**src/rtl/bt656_pkg.sv**
```systemverilog
// Shared constants for the BT.656 timing-reference decoder: preamble words,
// header (XY) bit positions, detector state encoding and the protection-bit rule.
package bt656_pkg;

   localparam int HDR_BIT_1 = 7;
   localparam int FIELD     = 6;
   localparam int VBLANK    = 5;
   localparam int HBLANK    = 4;
   localparam int P3        = 3;
   localparam int P2        = 2;
   localparam int P1        = 1;
   localparam int P0        = 0;

   localparam logic [7:0] PRE_FF = 8'hFF;
   localparam logic [7:0] PRE_00 = 8'h00;

   typedef enum logic [1:0] {
      SEARCH  = 2'd0,
      GOT_FF  = 2'd1,
      GOT_00A = 2'd2,
      GOT_00B = 2'd3
   } hdr_state_e;

   // Protection bits are the Hamming-style parity of F, V and H.
   function automatic logic prot_ok(input logic [7:0] xy);
      logic f, v, h;
      f = xy[FIELD];
      v = xy[VBLANK];
      h = xy[HBLANK];
      return (xy[P3] == (v ^ h)) && (xy[P2] == (f ^ h)) &&
             (xy[P1] == (f ^ v)) && (xy[P0] == (f ^ v ^ h));
   endfunction

endpackage

```
**src/rtl/bt656_if.sv**
```systemverilog
// Word-stream and decoded-timing bundle between a BT.656 source and the decoder.
// master = video source / consumer side, slave = decoder side.
interface bt656_if #(
   parameter int DW      = 10,
   parameter int PIX_CW  = 12,
   parameter int LINE_CW = 11
);
   logic [DW-1:0]      data_i;
   logic [DW-1:0]      data_o;
   logic               href_o;
   logic               vsync_o;
   logic               field_o;
   logic               sof_o;
   logic [PIX_CW-1:0]  pix_cnt_o;
   logic [LINE_CW-1:0] line_cnt_o;
   logic               lock_o;
   logic               hdr_err_o;

   modport master (
      output data_i,
      input  data_o, href_o, vsync_o, field_o, sof_o,
             pix_cnt_o, line_cnt_o, lock_o, hdr_err_o
   );

   modport slave (
      input  data_i,
      output data_o, href_o, vsync_o, field_o, sof_o,
             pix_cnt_o, line_cnt_o, lock_o, hdr_err_o
   );
endinterface

```
**src/rtl/bt656_hdr_detect.sv**
```systemverilog
// Preamble (FF 00 00) tracker and XY header classifier; flags are combinational
// in the XY cycle. Build option: BT656_PROT_CHECK_EN also checks protection bits.
//
// state   | meaning
// SEARCH  | no preamble prefix seen
// GOT_FF  | previous word was 0xFF
// GOT_00A | previous words were FF 00
// GOT_00B | previous words were FF 00 00, current word is XY
module bt656_hdr_detect
   import bt656_pkg::*;
(
   input  logic       clk_i,
   input  logic       rstn_i,
   input  logic [7:0] word_i,
   output logic       hdr_acc_o,
   output logic       hdr_rej_o,
   output logic       f_o,
   output logic       v_o,
   output logic       h_o
);

   hdr_state_e state, state_nxt;
   logic       is_xy;
   logic       xy_ok;

   // A 0xFF always restarts the preamble, even where an XY word is expected.
   always_comb begin
      state_nxt = SEARCH;
      if (word_i == PRE_FF) begin
         state_nxt = GOT_FF;
      end else begin
         case (state)
            GOT_FF:  if (word_i == PRE_00) state_nxt = GOT_00A;
            GOT_00A: if (word_i == PRE_00) state_nxt = GOT_00B;
            default: state_nxt = SEARCH;
         endcase
      end
   end

   always_ff @(posedge clk_i or negedge rstn_i) begin
      if (!rstn_i) state <= SEARCH;
      else         state <= state_nxt;
   end

   assign is_xy = (state == GOT_00B) && (word_i != PRE_FF);

`ifdef BT656_PROT_CHECK_EN
   assign xy_ok = word_i[HDR_BIT_1] && prot_ok(word_i);
`else
   logic unused_prot;
   assign unused_prot = ^word_i[P3:P0];
   assign xy_ok       = word_i[HDR_BIT_1];
`endif

   assign hdr_acc_o = is_xy && xy_ok;
   assign hdr_rej_o = is_xy && !xy_ok;
   assign f_o       = word_i[FIELD];
   assign v_o       = word_i[VBLANK];
   assign h_o       = word_i[HBLANK];

endmodule

```
**src/rtl/bt656_sync_decoder.sv**
```systemverilog
// BT.656 sync decoder: 4-stage tagged data pipeline, pixel/line counters, lock.
// Build option: BT656_PROT_CHECK_EN (header protection check, in bt656_hdr_detect).
module bt656_sync_decoder
   import bt656_pkg::*;
#(
   parameter int DW      = 10,
   parameter int PIX_CW  = 12,
   parameter int LINE_CW = 11,
   parameter int TIMEOUT = 4096
) (
   input  logic   clk_i,
   input  logic   rstn_i,
   bt656_if.slave bus
);

   localparam int TW = $clog2(TIMEOUT + 1);

   logic               hdr_acc, hdr_rej, hdr_f, hdr_v, hdr_h;
   logic               eav_acc;
   logic               active;
   logic [DW-1:0]      pipe_d [4];
   logic [3:0]         pipe_t;
   logic               tag4_nxt;
   logic               vsync_q, field_q, sof_q, err_q;
   logic               lock_q, seen_q;
   logic [PIX_CW-1:0]  pix_q;
   logic [LINE_CW-1:0] line_q;
   logic [TW-1:0]      tmo_q;

   bt656_hdr_detect u_hdr (
      .clk_i     (clk_i),
      .rstn_i    (rstn_i),
      .word_i    (bus.data_i[DW-1 -: 8]),
      .hdr_acc_o (hdr_acc),
      .hdr_rej_o (hdr_rej),
      .f_o       (hdr_f),
      .v_o       (hdr_v),
      .h_o       (hdr_h)
   );

   assign eav_acc  = hdr_acc & hdr_h;
   assign tag4_nxt = pipe_t[2] & ~eav_acc;

   always_ff @(posedge clk_i or negedge rstn_i) begin
      if (!rstn_i) begin
         active <= 1'b0;
      end else if (hdr_acc) begin
         if (hdr_h)       active <= 1'b0;
         else if (!hdr_v) active <= 1'b1;
      end
   end

   // The EAV preamble was tagged active on entry; untag it once the EAV is known.
   always_ff @(posedge clk_i or negedge rstn_i) begin
      if (!rstn_i) begin
         for (int i = 0; i < 4; i++) pipe_d[i] <= '0;
         pipe_t <= '0;
      end else begin
         pipe_d[0] <= bus.data_i;
         for (int i = 1; i < 4; i++) pipe_d[i] <= pipe_d[i-1];
         pipe_t[0] <= active & ~hdr_acc;
         pipe_t[1] <= pipe_t[0] & ~eav_acc;
         pipe_t[2] <= pipe_t[1] & ~eav_acc;
         pipe_t[3] <= tag4_nxt;
      end
   end

   always_ff @(posedge clk_i or negedge rstn_i) begin
      if (!rstn_i) begin
         pix_q <= '0;
      end else if (tag4_nxt) begin
         if (!pipe_t[3])       pix_q <= '0;
         else if (pix_q != '1) pix_q <= pix_q + 1'b1;
      end
   end

   always_ff @(posedge clk_i or negedge rstn_i) begin
      if (!rstn_i) begin
         vsync_q <= 1'b0;
         field_q <= 1'b0;
         sof_q   <= 1'b0;
         err_q   <= 1'b0;
         line_q  <= '0;
      end else begin
         err_q <= hdr_rej;
         sof_q <= 1'b0;
         if (hdr_acc) begin
            vsync_q <= hdr_v;
            field_q <= hdr_f;
            if ((vsync_q && !hdr_v) || (field_q != hdr_f)) begin
               sof_q  <= 1'b1;
               line_q <= '0;
            end else if (hdr_h && active && (line_q != '1)) begin
               line_q <= line_q + 1'b1;
            end
         end
      end
   end

   // Lock needs two accepted headers back to back; the timer is re-armed by each one.
   always_ff @(posedge clk_i or negedge rstn_i) begin
      if (!rstn_i) begin
         lock_q <= 1'b0;
         seen_q <= 1'b0;
         tmo_q  <= '0;
      end else if (hdr_acc) begin
         tmo_q  <= TW'(TIMEOUT);
         seen_q <= 1'b1;
         if (seen_q) lock_q <= 1'b1;
      end else if (hdr_rej) begin
         seen_q <= 1'b0;
         lock_q <= 1'b0;
      end else if (tmo_q != '0) begin
         tmo_q <= tmo_q - 1'b1;
         if (tmo_q == TW'(1)) begin
            seen_q <= 1'b0;
            lock_q <= 1'b0;
         end
      end
   end

   assign bus.data_o     = pipe_d[3];
   assign bus.href_o     = pipe_t[3];
   assign bus.vsync_o    = vsync_q;
   assign bus.field_o    = field_q;
   assign bus.sof_o      = sof_q;
   assign bus.pix_cnt_o  = pix_q;
   assign bus.line_cnt_o = line_q;
   assign bus.lock_o     = lock_q;
   assign bus.hdr_err_o  = err_q;

endmodule

```
**src/flat_wrapper.sv**
```systemverilog
// flat-port wrapper written by rule: the top's interface ports become plain ports
module bt656_sync_decoder_flat import bt656_pkg::*;
#(
   parameter int DW      = 10,
   parameter int PIX_CW  = 12,
   parameter int LINE_CW = 11,
   parameter int TIMEOUT = 4096
)
  (clk_i, rstn_i, bus_data_i, bus_data_o, bus_href_o, bus_vsync_o, bus_field_o, bus_sof_o, bus_pix_cnt_o, bus_line_cnt_o, bus_lock_o, bus_hdr_err_o);
  bt656_if #(.DW(DW), .PIX_CW(PIX_CW), .LINE_CW(LINE_CW)) bus_i ();
  input  logic clk_i;
  input  logic rstn_i;
  input wire logic [$bits(bus_i.data_i)-1:0] bus_data_i;
  output wire logic [$bits(bus_i.data_o)-1:0] bus_data_o;
  output wire logic [$bits(bus_i.href_o)-1:0] bus_href_o;
  output wire logic [$bits(bus_i.vsync_o)-1:0] bus_vsync_o;
  output wire logic [$bits(bus_i.field_o)-1:0] bus_field_o;
  output wire logic [$bits(bus_i.sof_o)-1:0] bus_sof_o;
  output wire logic [$bits(bus_i.pix_cnt_o)-1:0] bus_pix_cnt_o;
  output wire logic [$bits(bus_i.line_cnt_o)-1:0] bus_line_cnt_o;
  output wire logic [$bits(bus_i.lock_o)-1:0] bus_lock_o;
  output wire logic [$bits(bus_i.hdr_err_o)-1:0] bus_hdr_err_o;
  assign bus_i.data_i = bus_data_i;
  assign bus_data_o = bus_i.data_o;
  assign bus_href_o = bus_i.href_o;
  assign bus_vsync_o = bus_i.vsync_o;
  assign bus_field_o = bus_i.field_o;
  assign bus_sof_o = bus_i.sof_o;
  assign bus_pix_cnt_o = bus_i.pix_cnt_o;
  assign bus_line_cnt_o = bus_i.line_cnt_o;
  assign bus_lock_o = bus_i.lock_o;
  assign bus_hdr_err_o = bus_i.hdr_err_o;
  bt656_sync_decoder #(.DW(DW), .PIX_CW(PIX_CW), .LINE_CW(LINE_CW), .TIMEOUT(TIMEOUT)) u_core (.clk_i(clk_i), .rstn_i(rstn_i), .bus(bus_i));
endmodule
```
**config.mk**
```make
export PLATFORM = asap7
export DESIGN_NAME = bt656_sync_decoder_flat
export DESIGN_NICKNAME = d
export VERILOG_FILES = /design/src/rtl/bt656_pkg.sv /design/src/rtl/bt656_if.sv /design/src/rtl/bt656_hdr_detect.sv /design/src/rtl/bt656_sync_decoder.sv /design/src/flat_wrapper.sv
export SDC_FILE = /design/constraint.sdc
export NUM_CORES = 1
export LEC_CHECK = 0
export ABC_AREA = 1
export ABC_CLOCK_PERIOD_IN_PS = 180
export BUFFER_PORTS_ARGS = -buffer_cell BUFx2_ASAP7_75t_R
export CAP_MARGIN = 10
export CELL_PAD_IN_SITES_DETAIL_PLACEMENT = 1
export CELL_PAD_IN_SITES_GLOBAL_PLACEMENT = 1
export CORE_MARGIN = 2.5
export CORE_UTILIZATION = 30
export CORNER = BC
export DETAILED_ROUTE_END_ITERATION = 12
export PLACE_DENSITY = 0.65
export SETUP_SLACK_MARGIN = 2.0
export SLEW_MARGIN = 10
export SYNTH_ARGS = -nofsm -noshare
export SYNTH_HDL_FRONTEND = slang
export SYNTH_SLANG_ARGS = --single-unit
export TNS_END_PERCENT = 1
```
**constraint.sdc**
```tcl
# times in ps, capacitances in fF
create_clock -name clk_i -period 180 [get_ports clk_i]
set_input_delay 9 -clock clk_i [delete_from_list [all_inputs] [get_ports clk_i]]
set_output_delay 9 -clock clk_i [all_outputs]
set_load 0.5 [all_outputs]
```
**asap7_excerpts/config.mk**
```make
# From asap7/config.mk (excerpt)
# The design's config.mk overrides what is set with ?=.
export DONT_USE_CELLS          = *x1p*_ASAP7* *xp*_ASAP7*
export DONT_USE_CELLS          += SDF* ICG*
export MIN_ROUTING_LAYER       ?= M2
export MIN_CLK_ROUTING_LAYER   ?= M4
export MAX_ROUTING_LAYER       ?= M7
```
**asap7_excerpts/tech.lef**
```lef
# From asap7/lef/asap7_tech_1x_201209.lef (excerpt)
LAYER M2
  TYPE ROUTING ;
  DIRECTION HORIZONTAL ;
  WIDTH 0.018 ;
  PITCH 0.045 0.036 ;
END M2
LAYER M3
  TYPE ROUTING ;
  DIRECTION VERTICAL ;
  PITCH 0.036 ;
  WIDTH 0.018 ;
END M3
LAYER M4
  TYPE ROUTING ;
  DIRECTION HORIZONTAL ;
  PITCH 0.048 ;
  WIDTH 0.024 ;
END M4
LAYER M5
  TYPE ROUTING ;
  DIRECTION VERTICAL ;
  PITCH 0.048 ;
  WIDTH 0.024 ;
END M5
LAYER M6
  TYPE ROUTING ;
  DIRECTION HORIZONTAL ;
  PITCH 0.064 ;
  WIDTH 0.032 ;
END M6
LAYER M7
  TYPE ROUTING ;
  DIRECTION VERTICAL ;
  PITCH 0.064 ;
  WIDTH 0.032 ;
  TYPE ROUTING ;
  DIRECTION VERTICAL ;
END M7
# From asap7/lef/asap7sc7p5t_28_R_1x_220121a.lef (excerpt)
SITE asap7sc7p5t
  CLASS CORE ;
  SIZE 0.054 BY 0.270 ;
END asap7sc7p5t
```
**asap7_excerpts/setRC.tcl**
```tcl
# From asap7/setRC.tcl (excerpt)
# Resistance in kohm and capacitance in fF, per um of wire. Final timing uses extracted values instead.
set_layer_rc -layer M2 -resistance 4.62311E-02 -capacitance 1.84542E-01
set_layer_rc -layer M3 -resistance 3.63251E-02 -capacitance 1.53955E-01
set_layer_rc -layer M4 -resistance 2.03083E-02 -capacitance 1.89434E-01
set_layer_rc -layer M5 -resistance 1.93005E-02 -capacitance 1.71593E-01
set_layer_rc -layer M6 -resistance 1.18619E-02 -capacitance 1.76146E-01
set_layer_rc -layer M7 -resistance 1.25311E-02 -capacitance 1.47030E-01
set_wire_rc -signal -resistance 3.23151E-02 -capacitance 1.73323E-01
set_wire_rc -clock -resistance 5.13971E-02 -capacitance 1.44549E-01
```
**asap7_excerpts/cells.lib**
```liberty
/* Parts of the Liberty data used for synthesis and timing (excerpt, values as in the source).
   Cells: for some kinds of gate, the type with the most instances after synthesis of run 1. It also
   covers part of the worst setup path after layout of run 1. Some of that path's arcs have their
   delay table, with only the index points near the path's slews and loads. The other tables are
   samples, cut to their first index points. All files have the units and conditions of the first.
   Everything else is left out. */
/* asap7/lib/NLDM/asap7sc7p5t_AO_RVT_FF_nldm_211120.lib.gz */
library (asap7sc7p5t_AO_RVT_FF_nldm_211120) {
  delay_model : table_lookup;
  capacitive_load_unit (1,ff);
  leakage_power_unit : "1pW";
  time_unit : "1ps";
  voltage_unit : "1V";
  input_threshold_pct_fall : 50;
  input_threshold_pct_rise : 50;
  nom_temperature : 0;
  nom_voltage : 0.77;
  output_threshold_pct_fall : 50;
  output_threshold_pct_rise : 50;
  slew_lower_threshold_pct_fall : 10;
  slew_lower_threshold_pct_rise : 10;
  slew_upper_threshold_pct_fall : 90;
  slew_upper_threshold_pct_rise : 90;
  operating_conditions (PVT_0P77V_0C) {
    process : 1;
    temperature : 0;
    voltage : 0.77;
  }
  lu_table_template (delay_template_7x7_x1) {
    variable_1 : input_net_transition;
    variable_2 : total_output_net_capacitance;
  }
  cell (AO21x1_ASAP7_75t_R) {
    area : 0.08748;
    pin (Y) {
      direction : output;
      function : "(A1 * A2) + (B)";
      timing () {
        related_pin : "A2";
        timing_sense : positive_unate;
        timing_type : combinational;
        cell_fall (delay_template_7x7_x1) {
          index_1 ("10, 20");
          index_2 ("0.72, 1.44, 2.88");
          values ( \
            "14.8948, 17.0571, 20.8193", \
            "17.4909, 19.6835, 23.4778" \
          );
        }
      }
    }
    pin (A1) {
      direction : input;
      capacitance : 0.620008;
    }
    pin (A2) {
      direction : input;
      capacitance : 0.634173;
    }
    pin (B) {
      direction : input;
      capacitance : 0.634463;
    }
  }
}
/* asap7/lib/NLDM/asap7sc7p5t_INVBUF_RVT_FF_nldm_220122.lib.gz */
library (asap7sc7p5t_INVBUF_RVT_FF_nldm_211120) {
  lu_table_template (delay_template_7x7_x1) {
    variable_1 : input_net_transition;
    variable_2 : total_output_net_capacitance;
  }
  cell (BUFx3_ASAP7_75t_R) {
    area : 0.08748;
    pin (Y) {
      direction : output;
      function : "A";
      timing () {
        related_pin : "A";
        timing_sense : positive_unate;
        timing_type : combinational;
        cell_rise (delay_template_7x7_x1) {
          index_1 ("20, 40");
          index_2 ("2.88, 5.76");
          values ( \
            "17.495, 20.3944", \
            "21.1285, 24.0605" \
          );
        }
      }
    }
    pin (A) {
      direction : input;
      capacitance : 0.693513;
    }
  }
  cell (INVx1_ASAP7_75t_R) {
    area : 0.04374;
    leakage_power () {
      value : 32.6162;
    }
    pin (Y) {
      direction : output;
      function : "!A";
      timing () {
        related_pin : "A";
        timing_sense : negative_unate;
        timing_type : combinational;
        cell_rise (delay_template_7x7_x1) {
          index_1 ("10, 20, 40");
          index_2 ("1.44, 2.88");
          values ( \
            "8.77241, 12.5882", \
            "11.5546, 16.0743", \
            "15.3862, 21.4407" \
          );
        }
      }
    }
    pin (A) {
      direction : input;
      capacitance : 0.683716;
    }
  }
}
/* asap7/lib/NLDM/asap7sc7p5t_SIMPLE_RVT_FF_nldm_211120.lib.gz */
library (asap7sc7p5t_SIMPLE_RVT_FF_nldm_250407) {
  lu_table_template (delay_template_7x7) {
    variable_1 : input_net_transition;
    variable_2 : total_output_net_capacitance;
  }
  power_lut_template (power_template_7x7) {
    variable_1 : input_transition_time;
    variable_2 : total_output_net_capacitance;
  }
  cell (NAND2x1_ASAP7_75t_R) {
    area : 0.08748;
    cell_leakage_power : 73.0228;
    leakage_power () {
      value : 73.0228;
    }
    pin (Y) {
      direction : output;
      function : "(!A) + (!B)";
      timing () {
        related_pin : "B";
        timing_sense : negative_unate;
        timing_type : combinational;
        cell_fall (delay_template_7x7) {
          index_1 ("10, 20");
          index_2 ("1.44, 2.88");
          values ( \
            "8.04685, 11.0664", \
            "9.95867, 13.8238" \
          );
        }
      }
      internal_power () {
        related_pin : "B";
        rise_power (power_template_7x7) {
          index_1 ("5, 10");
          index_2 ("0.72, 1.44, 2.88");
          values ( \
            "0.258992, 0.283162, 0.305277", \
            "0.236216, 0.257186, 0.281577" \
          );
        }
      }
    }
    pin (A) {
      direction : input;
      capacitance : 1.07898;
    }
    pin (B) {
      direction : input;
      capacitance : 1.08055;
    }
  }
  cell (NOR2x1_ASAP7_75t_R) {
    area : 0.08748;
    pin (Y) {
      direction : output;
      function : "(!A * !B)";
      timing () {
        related_pin : "B";
        timing_sense : negative_unate;
        timing_type : combinational;
        cell_rise (delay_template_7x7) {
          index_1 ("10, 20");
          index_2 ("0.72, 1.44");
          values ( \
            "7.35075, 9.4301", \
            "9.11875, 11.9025" \
          );
        }
      }
    }
    pin (A) {
      direction : input;
      capacitance : 1.08944;
    }
    pin (B) {
      direction : input;
      capacitance : 1.10419;
    }
  }
}
/* asap7/lib/NLDM/asap7sc7p5t_SEQ_RVT_FF_nldm_220123.lib */
library (asap7sc7p5t_SEQ_RVT_FF_nldm_220123) {
  lu_table_template (delay_template_7x7) {
    variable_1 : input_net_transition;
    variable_2 : total_output_net_capacitance;
  }
  power_lut_template (passive_power_template_7x1) {
    variable_1 : input_transition_time;
  }
  cell (DFFASRHQNx1_ASAP7_75t_R) {
    area : 0.37908;
    leakage_power () {
      value : 190.671;
    }
    pin (QN) {
      direction : output;
      function : "IQN";
      timing () {
        related_pin : "CLK";
        timing_sense : non_unate;
        timing_type : rising_edge;
        cell_fall (delay_template_7x7) {
          index_1 ("20, 40, 80");
          index_2 ("1.44, 2.88, 5.76");
          values ( \
            "44.7739, 51.0991, 60.73", \
            "48.9207, 55.2367, 64.8754", \
            "54.4289, 60.7485, 70.3828" \
          );
        }
      }
    }
    pin (CLK) {
      direction : input;
      capacitance : 0.503152;
      internal_power () {
        when : "(!D * !RESETN * !SETN * !QN)";
        rise_power (passive_power_template_7x1) {
          index_1 ("5, 10, 20");
          values ( \
            "0.3345, 0.32966, 0.324972" \
          );
        }
      }
    }
    pin (D) {
      direction : input;
      capacitance : 0.623429;
    }
    pin (RESETN) {
      direction : input;
      capacitance : 0.802909;
    }
    pin (SETN) {
      direction : input;
      capacitance : 1.16446;
    }
    ff (IQN,IQNN) {
      clear : "!SETN";
      clocked_on : "CLK";
      next_state : "!D";
      preset : "!RESETN";
    }
  }
}
```
== Yosys cells after proc, flatten, opt, wreduce, memory -nomap -nowiden ==
Index checks and enable logic that the tools add are counted.
Storage, ports and cells
  register bits after elaboration: 89
  output and inout bits: 39
Cells by class
  $add $sub $neg: 3
  eq/ne operators: 13
  muxes and demuxes: 21
  bitwise logic cells: 7
  reductions and logical operators: 21
Operators by type and width (number)
  13-bit two-way mux: 3
  12-bit two-way mux: 2
  11-bit two-way mux: 2
  13-bit by 1-bit == test with 1-bit output (second input constant): 1
  13-bit nonzero test: 1
  13-bit by 1-bit subtractor with 13-bit output (second input constant): 1
  12-bit by 1-bit adder with 12-bit output (second input constant): 1
  12-bit != test (second input constant): 1
  11-bit by 1-bit adder with 11-bit output (second input constant): 1
  11-bit != test (second input constant): 1
  1-bit two-way mux: 10
  2-bit AND reduction: 5
  8-bit == test (second input constant): 1
  8-bit logical NOT: 1
  8-bit != test (second input constant): 1
  1-bit logical AND: 6
  2-bit two-way mux: 3
  2-bit != test (second input constant): 3
  3-bit nonzero test: 2
  1-bit AND: 5
  2-bit == test (second input constant): 2
  2-bit case mux with 2 select lines: 1
  2-bit nonzero test: 2
  3-bit AND reduction: 1
  6 further kinds: 8

== Longest topological paths before layout ==
Gate-level depths: netlist of run 1.
  word-level depth: 7
  depth in mapped cells: 9

== Modules after synthesis ==
Synthesis of run 1 repeated with hierarchy kept, for this count alone.
Second synthesis, totals
  cells, all modules: 450
  area total of the unflattened synthesis: 64.998 um^2
Modules (own cells, without submodules)
  bt656_sync_decoder: times used 1, cells an instance 416, area each 61.061 um^2, seq. area each 32.980 um^2
  bt656_hdr_detect: times used 1, cells an instance 34, area each 3.937 um^2, seq. area each 0.758 um^2

== Worst setup path before layout of run 1 ==
OpenSTA, ideal clock, no wires.
  kind: reg2reg
  start point: register u_core.line_q[0], in the netlist u_core.bus.line_cnt_o[0]
  end point: register u_core.line_q[10], in the netlist u_core.bus.line_cnt_o[10]
  setup time: 15.0 ps
  arrival: 197.3 ps
  slack: -32.3 ps
  cell stages (with the launch flop): 9
  path buffers: 0
  clock period less this slack: 212.3 ps
  path through: DFFASRHQNx1 NOR2x2 NAND2x2 NOR2x2 NAND2x1 OAI21x1 AOI21x1 NAND2x1 NAND2x1
On the way
  cells in the longest elaborated chain, start to end: 4
RTL lines
  from (decl): line bt656_sync_decoder.sv:27  | logic [LINE_CW-1:0] line_q;
  from (signal assigned): line bt656_sync_decoder.sv:94  | line_q <= line_q + 1'b1;
  parallel branches: the longest is 4 deep, another holds 11-bit by 1-bit adder with 11-bit output
Several ways; the timed one is not identified. The select of a mux whose other input is x is not followed.
A chain may end at the register's enable or synchronous reset.

== Final worst setup path of run 1 ==
  start point: register u_core.u_hdr.state[0]
  end point: register u_core.tmo_q[2]
On the way
  cells in the longest elaborated chain, start to end: 5
RTL lines
  from (decl): line bt656_hdr_detect.sv:22  | hdr_state_e state, state_nxt;
  from (signal assigned): line bt656_hdr_detect.sv:42  | else state <= state_nxt;
  2-bit == test (*): line bt656_hdr_detect.sv:45  | assign is_xy = (state == GOT_00B) && (word_i != PRE_FF);
  1-bit logical AND (*): line bt656_hdr_detect.sv:45
  1-bit logical AND (on tied branches): line bt656_hdr_detect.sv:56, bt656_hdr_detect.sv:55
  2-bit by 1-bit != test with 1-bit output (no line) / 2-bit nonzero test (equally long branches)
  2-bit AND reduction (no line)
  to (signal assigned): line bt656_sync_decoder.sv:107  | tmo_q <= TW'(TIMEOUT);
  to (signal assigned): line bt656_sync_decoder.sv:114  | tmo_q <= tmo_q - 1'b1;
  to (decl): line bt656_sync_decoder.sv:28  | logic [TW-1:0] tmo_q;
Every way passes the cells marked *; elsewhere a longest branch is shown, timed or not.

== The excerpt's cells in the synthesized netlist of run 1 ==
Cells by type
  INVx1: number 95, total area 4.155 um^2
  DFFASRHQNx1: number 89, total area 33.738 um^2
  NAND2x1: number 59, total area 5.161 um^2
  NOR2x1: number 40, total area 3.499 um^2
  AO21x1: number 11, total area 0.962 um^2
  BUFx3: number 3, total area 0.262 um^2
  types not in the excerpt (19): number 145, total area 16.461 um^2
  all cells: number 442, total area 64.239 um^2

== Worst setup path after layout of run 1, arc by arc ==
With extracted wires. A load is pins plus wire; the timer also models wire resistance, so a delay can differ from the table's value at that load.
Start of the path
  kind: reg2reg
  launch clock arrival: 49.6 ps
Arcs
  DFFASRHQNx1: arc CLK->QN, transitions rise->fall, wire delay to the input 0.0 ps, input transition 22.7 ps, fanout 2, load 1.59 fF, arc delay 45.9 ps, arrival at the output 95.6 ps
  INVx1: arc A->Y, transitions fall->rise, wire delay to the input 0.1 ps, input transition 20.1 ps, fanout 2, load 1.89 fF, arc delay 12.9 ps, arrival at the output 108.6 ps
  NAND2x1: arc B->Y, transitions rise->fall, wire delay to the input 0.2 ps, input transition 16.5 ps, fanout 2, load 2.17 fF, arc delay 11.0 ps, arrival at the output 119.8 ps
  AOI21x1: arc B->Y, transitions fall->rise, wire delay to the input 0.3 ps, input transition 15.0 ps, fanout 2, load 3.06 fF, arc delay 16.6 ps, arrival at the output 136.7 ps
  BUFx3: arc A->Y, transitions rise->rise, wire delay to the input 0.2 ps, input transition 24.1 ps, fanout 4, load 5.30 fF, arc delay 20.5 ps, arrival at the output 157.4 ps
  AOI21x1: arc B->Y, transitions rise->fall, wire delay to the input 0.5 ps, input transition 14.5 ps, fanout 5, load 5.64 fF, arc delay 16.8 ps, arrival at the output 174.7 ps
  BUFx3: arc A->Y, transitions fall->fall, wire delay to the input 0.7 ps, input transition 31.0 ps, fanout 3, load 3.61 fF, arc delay 21.7 ps, arrival at the output 197.0 ps
  AO21x1: arc A2->Y, transitions fall->fall, wire delay to the input 0.2 ps, input transition 10.3 ps, fanout 1, load 1.28 fF, arc delay 16.6 ps, arrival at the output 213.8 ps
  NOR2x1: arc B->Y, transitions fall->rise, wire delay to the input 0.1 ps, input transition 10.2 ps, fanout 1, load 0.84 fF, arc delay 7.7 ps, arrival at the output 221.7 ps
At the end point
  arrival: 221.7 ps
  required time: 216.6 ps
  slack: -5.1 ps

==> results of run 1 <==
-- critical path, stage by stage, from the launching register on --
cell         delay, ps
DFFASRHQNx1         46
INVx1               13
NAND2x1             11
AOI21x1             17
BUFx3               20
AOI21x1             17
BUFx3               22
AO21x1              17
NOR2x1               8
-- sequential cells by signal, indices dropped and copies added (netlist names), 2 cells and up --
register	cells
u_core.pipe_d	30
u_core.pipe_t	4
u_core.bus.pix_cnt_o	12
u_core.bus.line_cnt_o	11
u_core.tmo_q	13
u_core.bus.data_o	10
u_core.u_hdr.state	2
-- area by class of cell --
type                       instances  area (um^2)
multi-input combinational        238        24.93
fill                            1326        122.4
timing repair buffer             167        13.79
tie                               89        3.893
clock inverter                     7        1.604
clock buffer                       9       0.9185
sequential                        89        33.74
inverter                          96        4.257
tap                              106        3.091
-- layer usage --
layer / track usage / up-vias / share of wire
M6: 0 / 0 / 0
M7: 0 / - / 0
M4: 0.01520 / 37 / 0.069
M3: 0.09329 / 145 / 0.51
M2: 0.09265 / 2524 / 0.39
M1: - / 1741 / -
M5: 0.01147 / 0 / 0.027
-- final timing paths --
check | to | cells past startpoint
hold reg to reg | u_core.pipe_d[13]$_DFF_PN0_ | 1
setup / recovery | u_core.tmo_q[2]$_DFFE_PN0P_ | 8
setup reg to reg | u_core.tmo_q[2]$_DFFE_PN0P_ | 8
hold / removal | u_core.pipe_d[30]$_DFF_PN0_ | 5
min in group asynchronous | u_core.tmo_q[12]$_DFFE_PN0P_ | 6
max in group asynchronous | u_core.bus.pix_cnt_o[8]$_DFFE_PN0P_ | 7
-- per-stage QoR --
step | std cells | power, mW | util | instance area [um^2]
6_report | 801 | 1.834 | 0.4133 | 86.23
3_5_place_dp | 732 | 1.353 | 0.3800 | 79.29
4_1_cts | 795 | 1.845 | 0.4096 | 85.45
3_3_place_gp | 732 | 1.345 | 0.3800 | 79.29
2_1_floorplan | 530 | 1.168 | - | 68.15
5_1_grt | 801 | 1.906 | 0.4133 | 86.23
-- power groups by stage --
stage / combinational (mW) / clock, mW / sequential [mW]
after floorplan: 0.378 / 0 / 0.789
after global placement: 0.569 / 0 / 0.776
after detailed placement: 0.576 / 0 / 0.778
after CTS: 0.597 / 0.487 / 0.760
after global routing: 0.631 / 0.509 / 0.766
final: 0.598 / 0.477 / 0.760
-- cells in the final DEF (no fill, tap or decap) --
cell type      n
AND2x2        11
AND2x4         2
AND3x1        11
AO21x1        11
AOI21x1       25
BUFx2         92
BUFx3         66
BUFx4          9
BUFx6f         9
CKINVDCx5p33   2
CKINVDCx6p67   1
CKINVDCx8      1
DFFASRHQNx1   89
INVx1         92
INVx2          4
INVx4          1
INVx5          2
NAND2x1       58
NAND2x2        5
NAND3x1       10
NOR2x1        39
NOR2x2         4
NOR3x1         4
OA21x2         4
OAI21x1       44
OAI22x1        2
OR2x2          1
OR3x1          1
OR4x1          3
TIEHIx1       89
XOR2x2         3
-- synthesized netlist by cell type --
cell | instances | share of area
INVx1 | 95 | 0.065
DFFASRHQNx1 | 89 | 0.53
NAND2x1 | 59 | 0.080
OAI21x1 | 44 | 0.080
NOR2x1 | 40 | 0.054
AOI21x1 | 25 | 0.045
AND2x2 | 13 | 0.018
BUFx2 | 12 | 0.014
AND3x1 | 11 | 0.015
AO21x1 | 11 | 0.015
NAND3x1 | 10 | 0.025
NAND2x2 | 4 | 0.0091
NOR3x1 | 4 | 0.010
OA21x2 | 4 | 0.0064
BUFx3 | 3 | 0.0041
NOR2x2 | 3 | 0.0068
OR4x1 | 3 | 0.0048
XOR2x2 | 3 | 0.0075
BUFx6f | 2 | 0.0045
OAI22x1 | 2 | 0.0045
BUFx4f | 1 | 0.0018
INVx2 | 1 | 0.00091
OR2x2 | 1 | 0.0014
OR3x1 | 1 | 0.0014
TIEHIx1 | 1 | 0.00068
-- logic make-up after synthesis --
| logic type | share of synthesized area |
|---|---|
| flops | 0.5252 |
| other cells | 0.0006809 |
| simple gates | 0.2258 |
| compound gates | 0.1512 |
| xor+xnor | 0.007490 |
| buf+inv | 0.08965 |
-- timing repair --
action,4_1_cts,5_1_grt
endpoints found under the hold margin,103,0
pin swaps,11,3
gates resized for setup,6,4
hold buffers,42,0
setup buffers,5,6
setup endpoints to repair,34,43
==> impl_metrics.tcl, run 1 <==
set metrics [dict create \
    outcome "finished with violations" \
    violations "setup timing" \
    synthCells 442 \
    critPathMaxFanout 5 \
    internal_power_mw 1.142 \
    vdd_drop_max_v 0.006602 \
    synth_area_per_cell_um2 0.1453 \
    worst_slew_margin_rel 0.5017 \
    htreeDepth 3 \
    grt_usage 0.04395 \
    grt_pass1_vias 4473 \
    wl_um 1355 \
    p_leak_nw 43.24 \
    tritoncts "built" \
    clk_latency_ps 51 \
    start_kind "flop" \
    core_um2 208.6 \
    fp-row-count 53 \
    yosys_warnings 1 \
    cts_sinks 89 \
    setup_viol 14 \
    rrSetupSlack_ps -5 \
    max_freq_ghz 5.402 \
    grt_max_degree 88 \
    gp_congestion 0.5259 \
    critPathKind "flop to flop" \
    drtAntennaViolNets 0 \
    powerDensity_nw_per_um2 21270 \
    hold_start "bus_data_i[0]" \
    cts_made_buffers 9 \
    tightest_slew_ps 159.5 \
    drv_cap 0 \
    cp.required_ps 217 \
    critPathArrivalTime_ps 222 \
    drt-initial-drc-count 106 \
    ys_types 25 \
    synth_area_um2 64.24 \
    p_seq_frac 0.414 \
    grt_pass1_wl_um 2212 \
    final_nets 702 \
    worst_slack_ps -5.133 \
    drive_above_1_share 0.3122 \
    wl_m3_um 693 \
    fp.dieH_um 19.63 \
    die-width_um 19.63 \
    period_needed_ps 185.1 \
    route.vias.total 4447 \
    viasPerCell 5.552 \
    diodes 0 \
    fin_crit_sh 1.029 \
    combPwrFrac 0.326 \
    drtPass1Iterations 2 \
    routed-wl-m4_um 94 \
    m2_length_um 530 \
    dp_worst_setup_slack_ps -4.793 \
    path_clk_slew_ps 23 \
    ios 51 \
    crit_start "u_core.u_hdr.state[0]$_DFF_PN0_" \
    place.port_buffers 50 \
    cts_root_buf "BUFx4" \
    cts_max_path_buffers 2 \
    syn_to_final_growth_pct 34.23 \
    slew_violations 0 \
    grt.overflow.total 0 \
    die_area_um2 385.5 \
    synth-seq-cells 89 \
    hold_slack_ps 3.819 \
    reg2reg_from "u_core.u_hdr.state[0]$_DFF_PN0_" \
    hold_viol 0 \
    route.detailed.drc 0 \
    skew_ps 4.077 \
    wl_per_cell_um 1.692 \
    rsz0062_at_grt "true" \
    power.switching_mw 0.6925 \
    swShare 0.3775 \
    end_kind "flop" \
    start_util 0.3079 \
    ys_seq_area_frac 0.5252 \
    hold_path.class "primary input to flop" \
    p_clk_frac 0.260 \
    dpl.hpwl_um 994.6 \
    final.setup.tns_ps -23.03 \
]
No activity file was read; power rests on OpenSTA's default activity.
==> run 2, diff against run 1 <==
--- a/config.mk
+++ b/config.mk
@@ -15,10 +15,13 @@
 export CORE_UTILIZATION = 30
 export CORNER = BC
 export DETAILED_ROUTE_END_ITERATION = 12
+export GPL_ROUTABILITY_DRIVEN = 0
 export PLACE_DENSITY = 0.65
 export SETUP_SLACK_MARGIN = 2.0
 export SLEW_MARGIN = 10
 export SYNTH_ARGS = -nofsm -noshare
 export SYNTH_HDL_FRONTEND = slang
+export SYNTH_HIERARCHICAL = 1
+export SYNTH_MINIMUM_KEEP_SIZE = 0
 export SYNTH_SLANG_ARGS = --single-unit
 export TNS_END_PERCENT = 1
==> impl_metrics.tcl, run 2 <==
set metrics [dict create \
    outcome "finished with violations" \
    violations "hold timing, setup timing" \
    fin_crit_sh 1.050 \
    slew_violations 0 \
    cts_made_buffers 9 \
    synth_most_common_cell "INVx1" \
    grt_pass1_vias 4437 \
    synthFlopType "DFFASRHQNx1" \
    final_common_cell "INVx1" \
    fin_area_um2 85.92 \
    synth-seq-cells 89 \
    rsz0062_at_grt "true" \
    cpMaxStageDelayCell "DFFASRHQNx1" \
    worst-path-stages 9 \
    critPathArrivalTime_ps 225 \
    grt.overflow.total 0 \
    period_needed_ps 189.1 \
    grt_pass1_wl_um 2075 \
    ys_types 29 \
    path_delay_family "simple AND/OR/NAND/NOR gates" \
    cp.required_ps 216 \
    synthCells 450 \
    synthTopCellsByArea "DFFASRHQNx1 (52%), NAND2x1 (10%), OAI21x1 (7.0%)" \
    wl_um 1238 \
    end_kind "flop" \
    setup_viol 23 \
    synth_common_cells "INVx1 (99), DFFASRHQNx1 (89), NAND2x1 (78), OAI21x1 (39), NOR2x1 (28)" \
    viasPerCell 5.238 \
    diodes 0 \
    drt-initial-drc-count 39 \
    critPathMaxFanout 7 \
    syn_to_final_growth_pct 32.19 \
    die-width_um 19.72 \
    hold_slack_ps -9.023 \
    hold_viol 6 \
    synth_area_per_cell_um2 0.1444 \
    worst_slack_ps -9.071 \
    critPathKind "flop to flop" \
    largest_register_ffs 30 \
    synth_top_area_frac 0.5191 \
    path_cells "OR2x2 -> AOI211x1 -> BUFx3 -> AND2x4 -> NOR2x2 -> OAI21x1 -> BUFx6f -> OAI21x1 -> NAND2x1" \
    tritoncts "built" \
    start_util 0.3104 \
    fill_cells 1357 \
    finalPower_mw 1.805 \
    cts_max_path_buffers 2 \
    clk_latency_ps 51 \
    route.detailed.drc 0 \
    cts_sinks 89 \
    place.port_buffers 50 \
    hold_path.class "primary input to asynchronous set/reset pin" \
    drtPass1Iterations 3 \
    tightest_slew_ps 183.9 \
    grt_max_degree 90 \
    dp_worst_setup_slack_ps -22.58 \
    worst_slew_margin_rel 0.4254 \
    fp-row-count 53 \
    core_um2 209.4 \
    htreeDepth 3 \
    die_area_um2 388.8 \
    start_kind "flop" \
    synth_top_area_cell "DFFASRHQNx1" \
    drive_above_1_share 0.3338 \
    powerDensity_nw_per_um2 21000 \
    placedInstanceArea_um2 80.38 \
    route.vias.total 4211 \
    vdd_drop_max_v 0.003960 \
    cts_root_buf "BUFx4" \
    final_nets 705 \
    crit_path_frequent_cell "OAI21x1" \
    ios 51 \
    grt_usage 0.04090 \
    max_freq_ghz 5.289 \
    largest_register "u_core/pipe_d" \
    ys_seq_area_frac 0.5191 \
    fp.dieH_um 19.72 \
    dpl.hpwl_um 922.6 \
    drtAntennaViolNets 0 \
    path_clk_slew_ps 22 \
    reg2reg_depth 9 \
    mostFrequentLayoutCells "INVx1 (98), DFFASRHQNx1 (89), TIEHIx1 (89)" \
    wl_per_cell_um 1.540 \
    ys_async_sr_fraction 1.000 \
    drv_cap 0 \
    cpPeakStageDelay_ps 45 \
    yosys_warnings 34 \
    path_buf_inv 2 \
    skew_ps 3.736 \
    p_leak_nw 44.04 \
    synth_area_um2 65.00 \
]
-- run 2: through the flow --
step	std cells	util	hold WS (ps)	setup TNS (ps)
6_report	804	0.4103	-9.023	-112.4
5_1_grt	804	0.4103	-5.236	-349.1
4_1_cts	802	0.4091	1.227	-132.7
3_5_place_dp	744	0.3838	10.24	-250.8
3_3_place_gp	744	0.3838	10.30	-170.2
2_1_floorplan	537	-	-7.904	-415.7
-- run 2: final timing paths --
kind | from | slack, ps | endpoint
max | u_core/u_hdr/state[0]$_DFF_PN0_ | -9 | u_core/bus.pix_cnt_o[10]$_DFFE_PN0P_
min | rstn_i | -9 | u_core/bus.data_o[0]$_DFF_PN0_
max reg2reg | u_core/u_hdr/state[0]$_DFF_PN0_ | -9 | u_core/bus.pix_cnt_o[10]$_DFFE_PN0P_
min reg2reg | u_core/pipe_d[17]$_DFF_PN0_ | 29 | u_core/bus.data_o[7]$_DFF_PN0_
max in group asynchronous | rstn_i | 126 | u_core/bus.line_cnt_o[6]$_DFFE_PN0P_
min in group clk_i | bus_data_i[0] | 4 | u_core/pipe_d[30]$_DFF_PN0_
-- run 2: logic make-up after synthesis --
| group | count (synthesis) | share of synthesized area |
|---|---|---|
| AND/OR/NAND/NOR | 154 | 0.2340 |
| buffers and inverters | 122 | 0.09376 |
| flip-flops | 89 | 0.5191 |
| AO/OA/AOI/OAI | 72 | 0.1247 |
| XOR/XNOR | 11 | 0.02714 |
| other | 2 | 0.001346 |
-- run 2: where the power goes --
group          switching (mW)  leakage, nW  internal (mW)
Combinational           0.314         32.5          0.279
Clock                   0.292         1.32          0.172
Sequential             0.0620         10.2          0.685
Total                   0.668         44.0           1.14
-- run 2: routing by layer --
layer,global-route usage,up-vias,wire length [um]
M1,-,1725,-
M2,0.08390,2328,488
M5,0.01098,0,38
M6,0,0,0
M7,0,-,0
M3,0.08420,122,616
M4,0.01981,36,95
-- run 2: worst min-delay path, delay by kind of cell --
kind                   cells  cell delay, ps
buffers and inverters      4              59
-- run 2: area by class of cell --
type / instances / area (um^2) / area share
multi-input cells: 237 / 25.37 / 0.2953
flip-flops and latches: 89 / 33.74 / 0.3927
clock buffers: 10 / 1.094 / 0.01273
tie cells: 89 / 3.893 / 0.04531
well taps: 106 / 3.091 / 0.03597
repair buffers: 162 / 13.21 / 0.1537
inverters: 105 / 4.709 / 0.05481
clock inverters: 6 / 0.8165 / 0.009503
-- run 2: timing repair --
action                                  CTS  global route
hold buffers                             34             0
endpoints found under the setup margin   35            37
setup buffers                             7             2
hold endpoints to repair                105             0
gates cloned                              1             0
gates resized for setup                   5             2
pin swaps                                21             8
==> run 3, diff against run 2 <==
--- a/config.mk
+++ b/config.mk
@@ -6,7 +6,7 @@
 export NUM_CORES = 1
 export LEC_CHECK = 0
 export ABC_AREA = 1
-export ABC_CLOCK_PERIOD_IN_PS = 180
+export ABC_CLOCK_PERIOD_IN_PS = 235
 export BUFFER_PORTS_ARGS = -buffer_cell BUFx2_ASAP7_75t_R
 export CAP_MARGIN = 10
 export CELL_PAD_IN_SITES_DETAIL_PLACEMENT = 1
@@ -16,7 +16,7 @@
 export CORNER = BC
 export DETAILED_ROUTE_END_ITERATION = 12
 export GPL_ROUTABILITY_DRIVEN = 0
-export PLACE_DENSITY = 0.65
+export PLACE_DENSITY = 0.63
 export SETUP_SLACK_MARGIN = 2.0
 export SLEW_MARGIN = 10
 export SYNTH_ARGS = -nofsm -noshare
==> constraint.sdc (replaced) <==
# times in ps, capacitances in fF
create_clock -name clk_i -period 235 [get_ports clk_i]
set_input_delay 11.75 -clock clk_i [delete_from_list [all_inputs] [get_ports clk_i]]
set_output_delay 11.75 -clock clk_i [all_outputs]
set_load 0.5 [all_outputs]
==> impl_metrics.tcl, run 3 (synthesis results as in run 2) <==
set metrics [dict create \
    die-width_um 19.72 \
    ios 51 \
    critPathArrivalTime_ps 252 \
    cpMaxStageDelayCell "DFFASRHQNx1" \
    path_buf_inv 1 \
    drt-initial-drc-count 43 \
    viasPerCell 5.409 \
    max_freq_ghz 4.593 \
    fp.dieH_um 19.72 \
    start_kind "flop" \
    grt.overflow.total 0 \
    route.detailed.drc 0 \
    setup_viol 0 \
    grt_pass1_vias 4111 \
    cts_root_buf "BUFx4" \
    syn_to_final_growth_pct 21.83 \
    m3_usage 0.08153 \
    cts_sinks 89 \
    busiest_layer "M3" \
    rsz0062_at_grt "false" \
    grt_usage 0.04001 \
    fin_crit_sh 0.9264 \
    multiInputGateArea_um2 25.08 \
    drive_above_1_share 0.2556 \
    fp-row-count 53 \
    worst_slew_margin_rel 0.7433 \
    path_cells "OR2x2 -> AOI211x1 -> BUFx6f -> AND3x1 -> OAI21x1 -> NAND2x2 -> NAND2x1 -> OAI21x1" \
    wl_per_cell_um 1.673 \
    mostFrequentLayoutCells "INVx1 (99), BUFx2 (90), DFFASRHQNx1 (89), TIEHIx1 (89), NAND2x1 (78)" \
    dp.cells 682 \
    die_area_um2 388.8 \
    final_nets 638 \
    grt_max_degree 43 \
    end_kind "flop" \
    clk_latency_ps 50 \
    critPathMaxFanout 18 \
    drtPass1Iterations 4 \
    tightest_slew_ps 82.15 \
    drtAntennaViolNets 0 \
    place.port_buffers 50 \
    final.setup.tns_ps 0 \
    largest_register_ffs 30 \
    cts_setup_buffers 0 \
    tritoncts "built" \
    hold_path.class "primary input to asynchronous set/reset pin" \
    hold_slack_ps 3.087 \
    dpl.hpwl_um 913.3 \
    grt_use_m4 0.01901 \
    fill_cells 1264 \
    cts_max_path_buffers 2 \
    route.vias.total 3981 \
    vdd_drop_max_v 0.003592 \
    diodes 0 \
    drv_cap 0 \
    path_delay_family "simple AND/OR/NAND/NOR gates" \
    powerDensity_nw_per_um2 16160 \
    critPathKind "flop to flop" \
    cts_resized 0 \
    regArea_um2 33.74 \
    htreeDepth 3 \
    outcome "finished, final reports clean" \
    largest_register "u_core/pipe_d" \
    crit_path_frequent_cell "OAI21x1" \
    period_needed_ps 217.7 \
    dp_worst_setup_slack_ps 21.61 \
    p_leak_nw 36.42 \
    cts_made_buffers 9 \
    skew_ps 4.772 \
    start_util 0.3104 \
    worst_slack_ps 17.29 \
    layoutNonFillerInstCount 736 \
    cp.required_ps 269 \
    slew_violations 0 \
    final_common_cell "INVx1" \
    fin_util 0.3781 \
    grt_pass1_wl_um 2011 \
    core_um2 209.4 \
    grt_use_m2 0.08147 \
    path_clk_slew_ps 20 \
    wl_um 1231 \
    cpPeakStageDelay_ps 51 \
    hold_viol 0 \
]
## run 3: worst reg2reg max path: stages (launching register included)
cell	delay [ps]
DFFASRHQNx1	51
OR2x2	23
AOI211x1	16
BUFx6f	23
AND3x1	30
OAI21x1	17
NAND2x2	24
NAND2x1	14
OAI21x1	7
## run 3: report_power, final
part	internal, mW	switching [mW]
Combinational	0.149	0.204
Clock	0.136	0.200
Sequential	0.525	0.0662
## run 3: final timing paths
path,startpoint,to,slack [ps],cells past startpoint
max,u_core/u_hdr/state[0]$_DFF_PN0_,u_core/bus.line_cnt_o[3]$_DFFE_PN0P_,17,8
min,rstn_i,u_core/bus.pix_cnt_o[0]$_DFFE_PN0P_,3,4
max reg2reg,u_core/u_hdr/state[0]$_DFF_PN0_,u_core/bus.line_cnt_o[3]$_DFFE_PN0P_,17,8
min reg2reg,u_core/pipe_d[22]$_DFF_PN0_,u_core/pipe_d[12]$_DFF_PN0_,29,1
max in group asynchronous,rstn_i,u_core/bus.line_cnt_o[8]$_DFFE_PN0P_,200,4
min in group clk_i,bus_data_i[9],u_core/pipe_d[39]$_DFF_PN0_,5,4
## run 3: area by class of cell
type | count | area share
timing repair buffer | 95 | 0.09004
tap | 106 | 0.03904
clock buffer | 11 | 0.01547
clock inverter | 4 | 0.004235
multi-input combinational | 237 | 0.3167
tie | 89 | 0.04916
inverter | 105 | 0.05929
sequential | 89 | 0.4261
## run 3: metrics by stage
| step | instance area (um^2) | total power, mW |
|---|---|---|
| finish | 79.18 | 1.280 |
| global route | 79.18 | 1.331 |
| CTS | 79.18 | 1.294 |
| detailed placement | 74.78 | 0.9464 |
| global placement | 74.78 | 0.9383 |
| floorplan | 68.80 | 0.8852 |
## run 3: layer usage
layer  vias up  wire (um)
M1        1591          -
M2        2248        500
M3         106        604
M4          36         86
M5           0         39
M6           0          0
M7           -          0
## run 3: timing repair
action,4_1_cts,5_1_grt
hold buffers,39,0
hold endpoints to repair,44,0
endpoints found under the setup margin,0,0
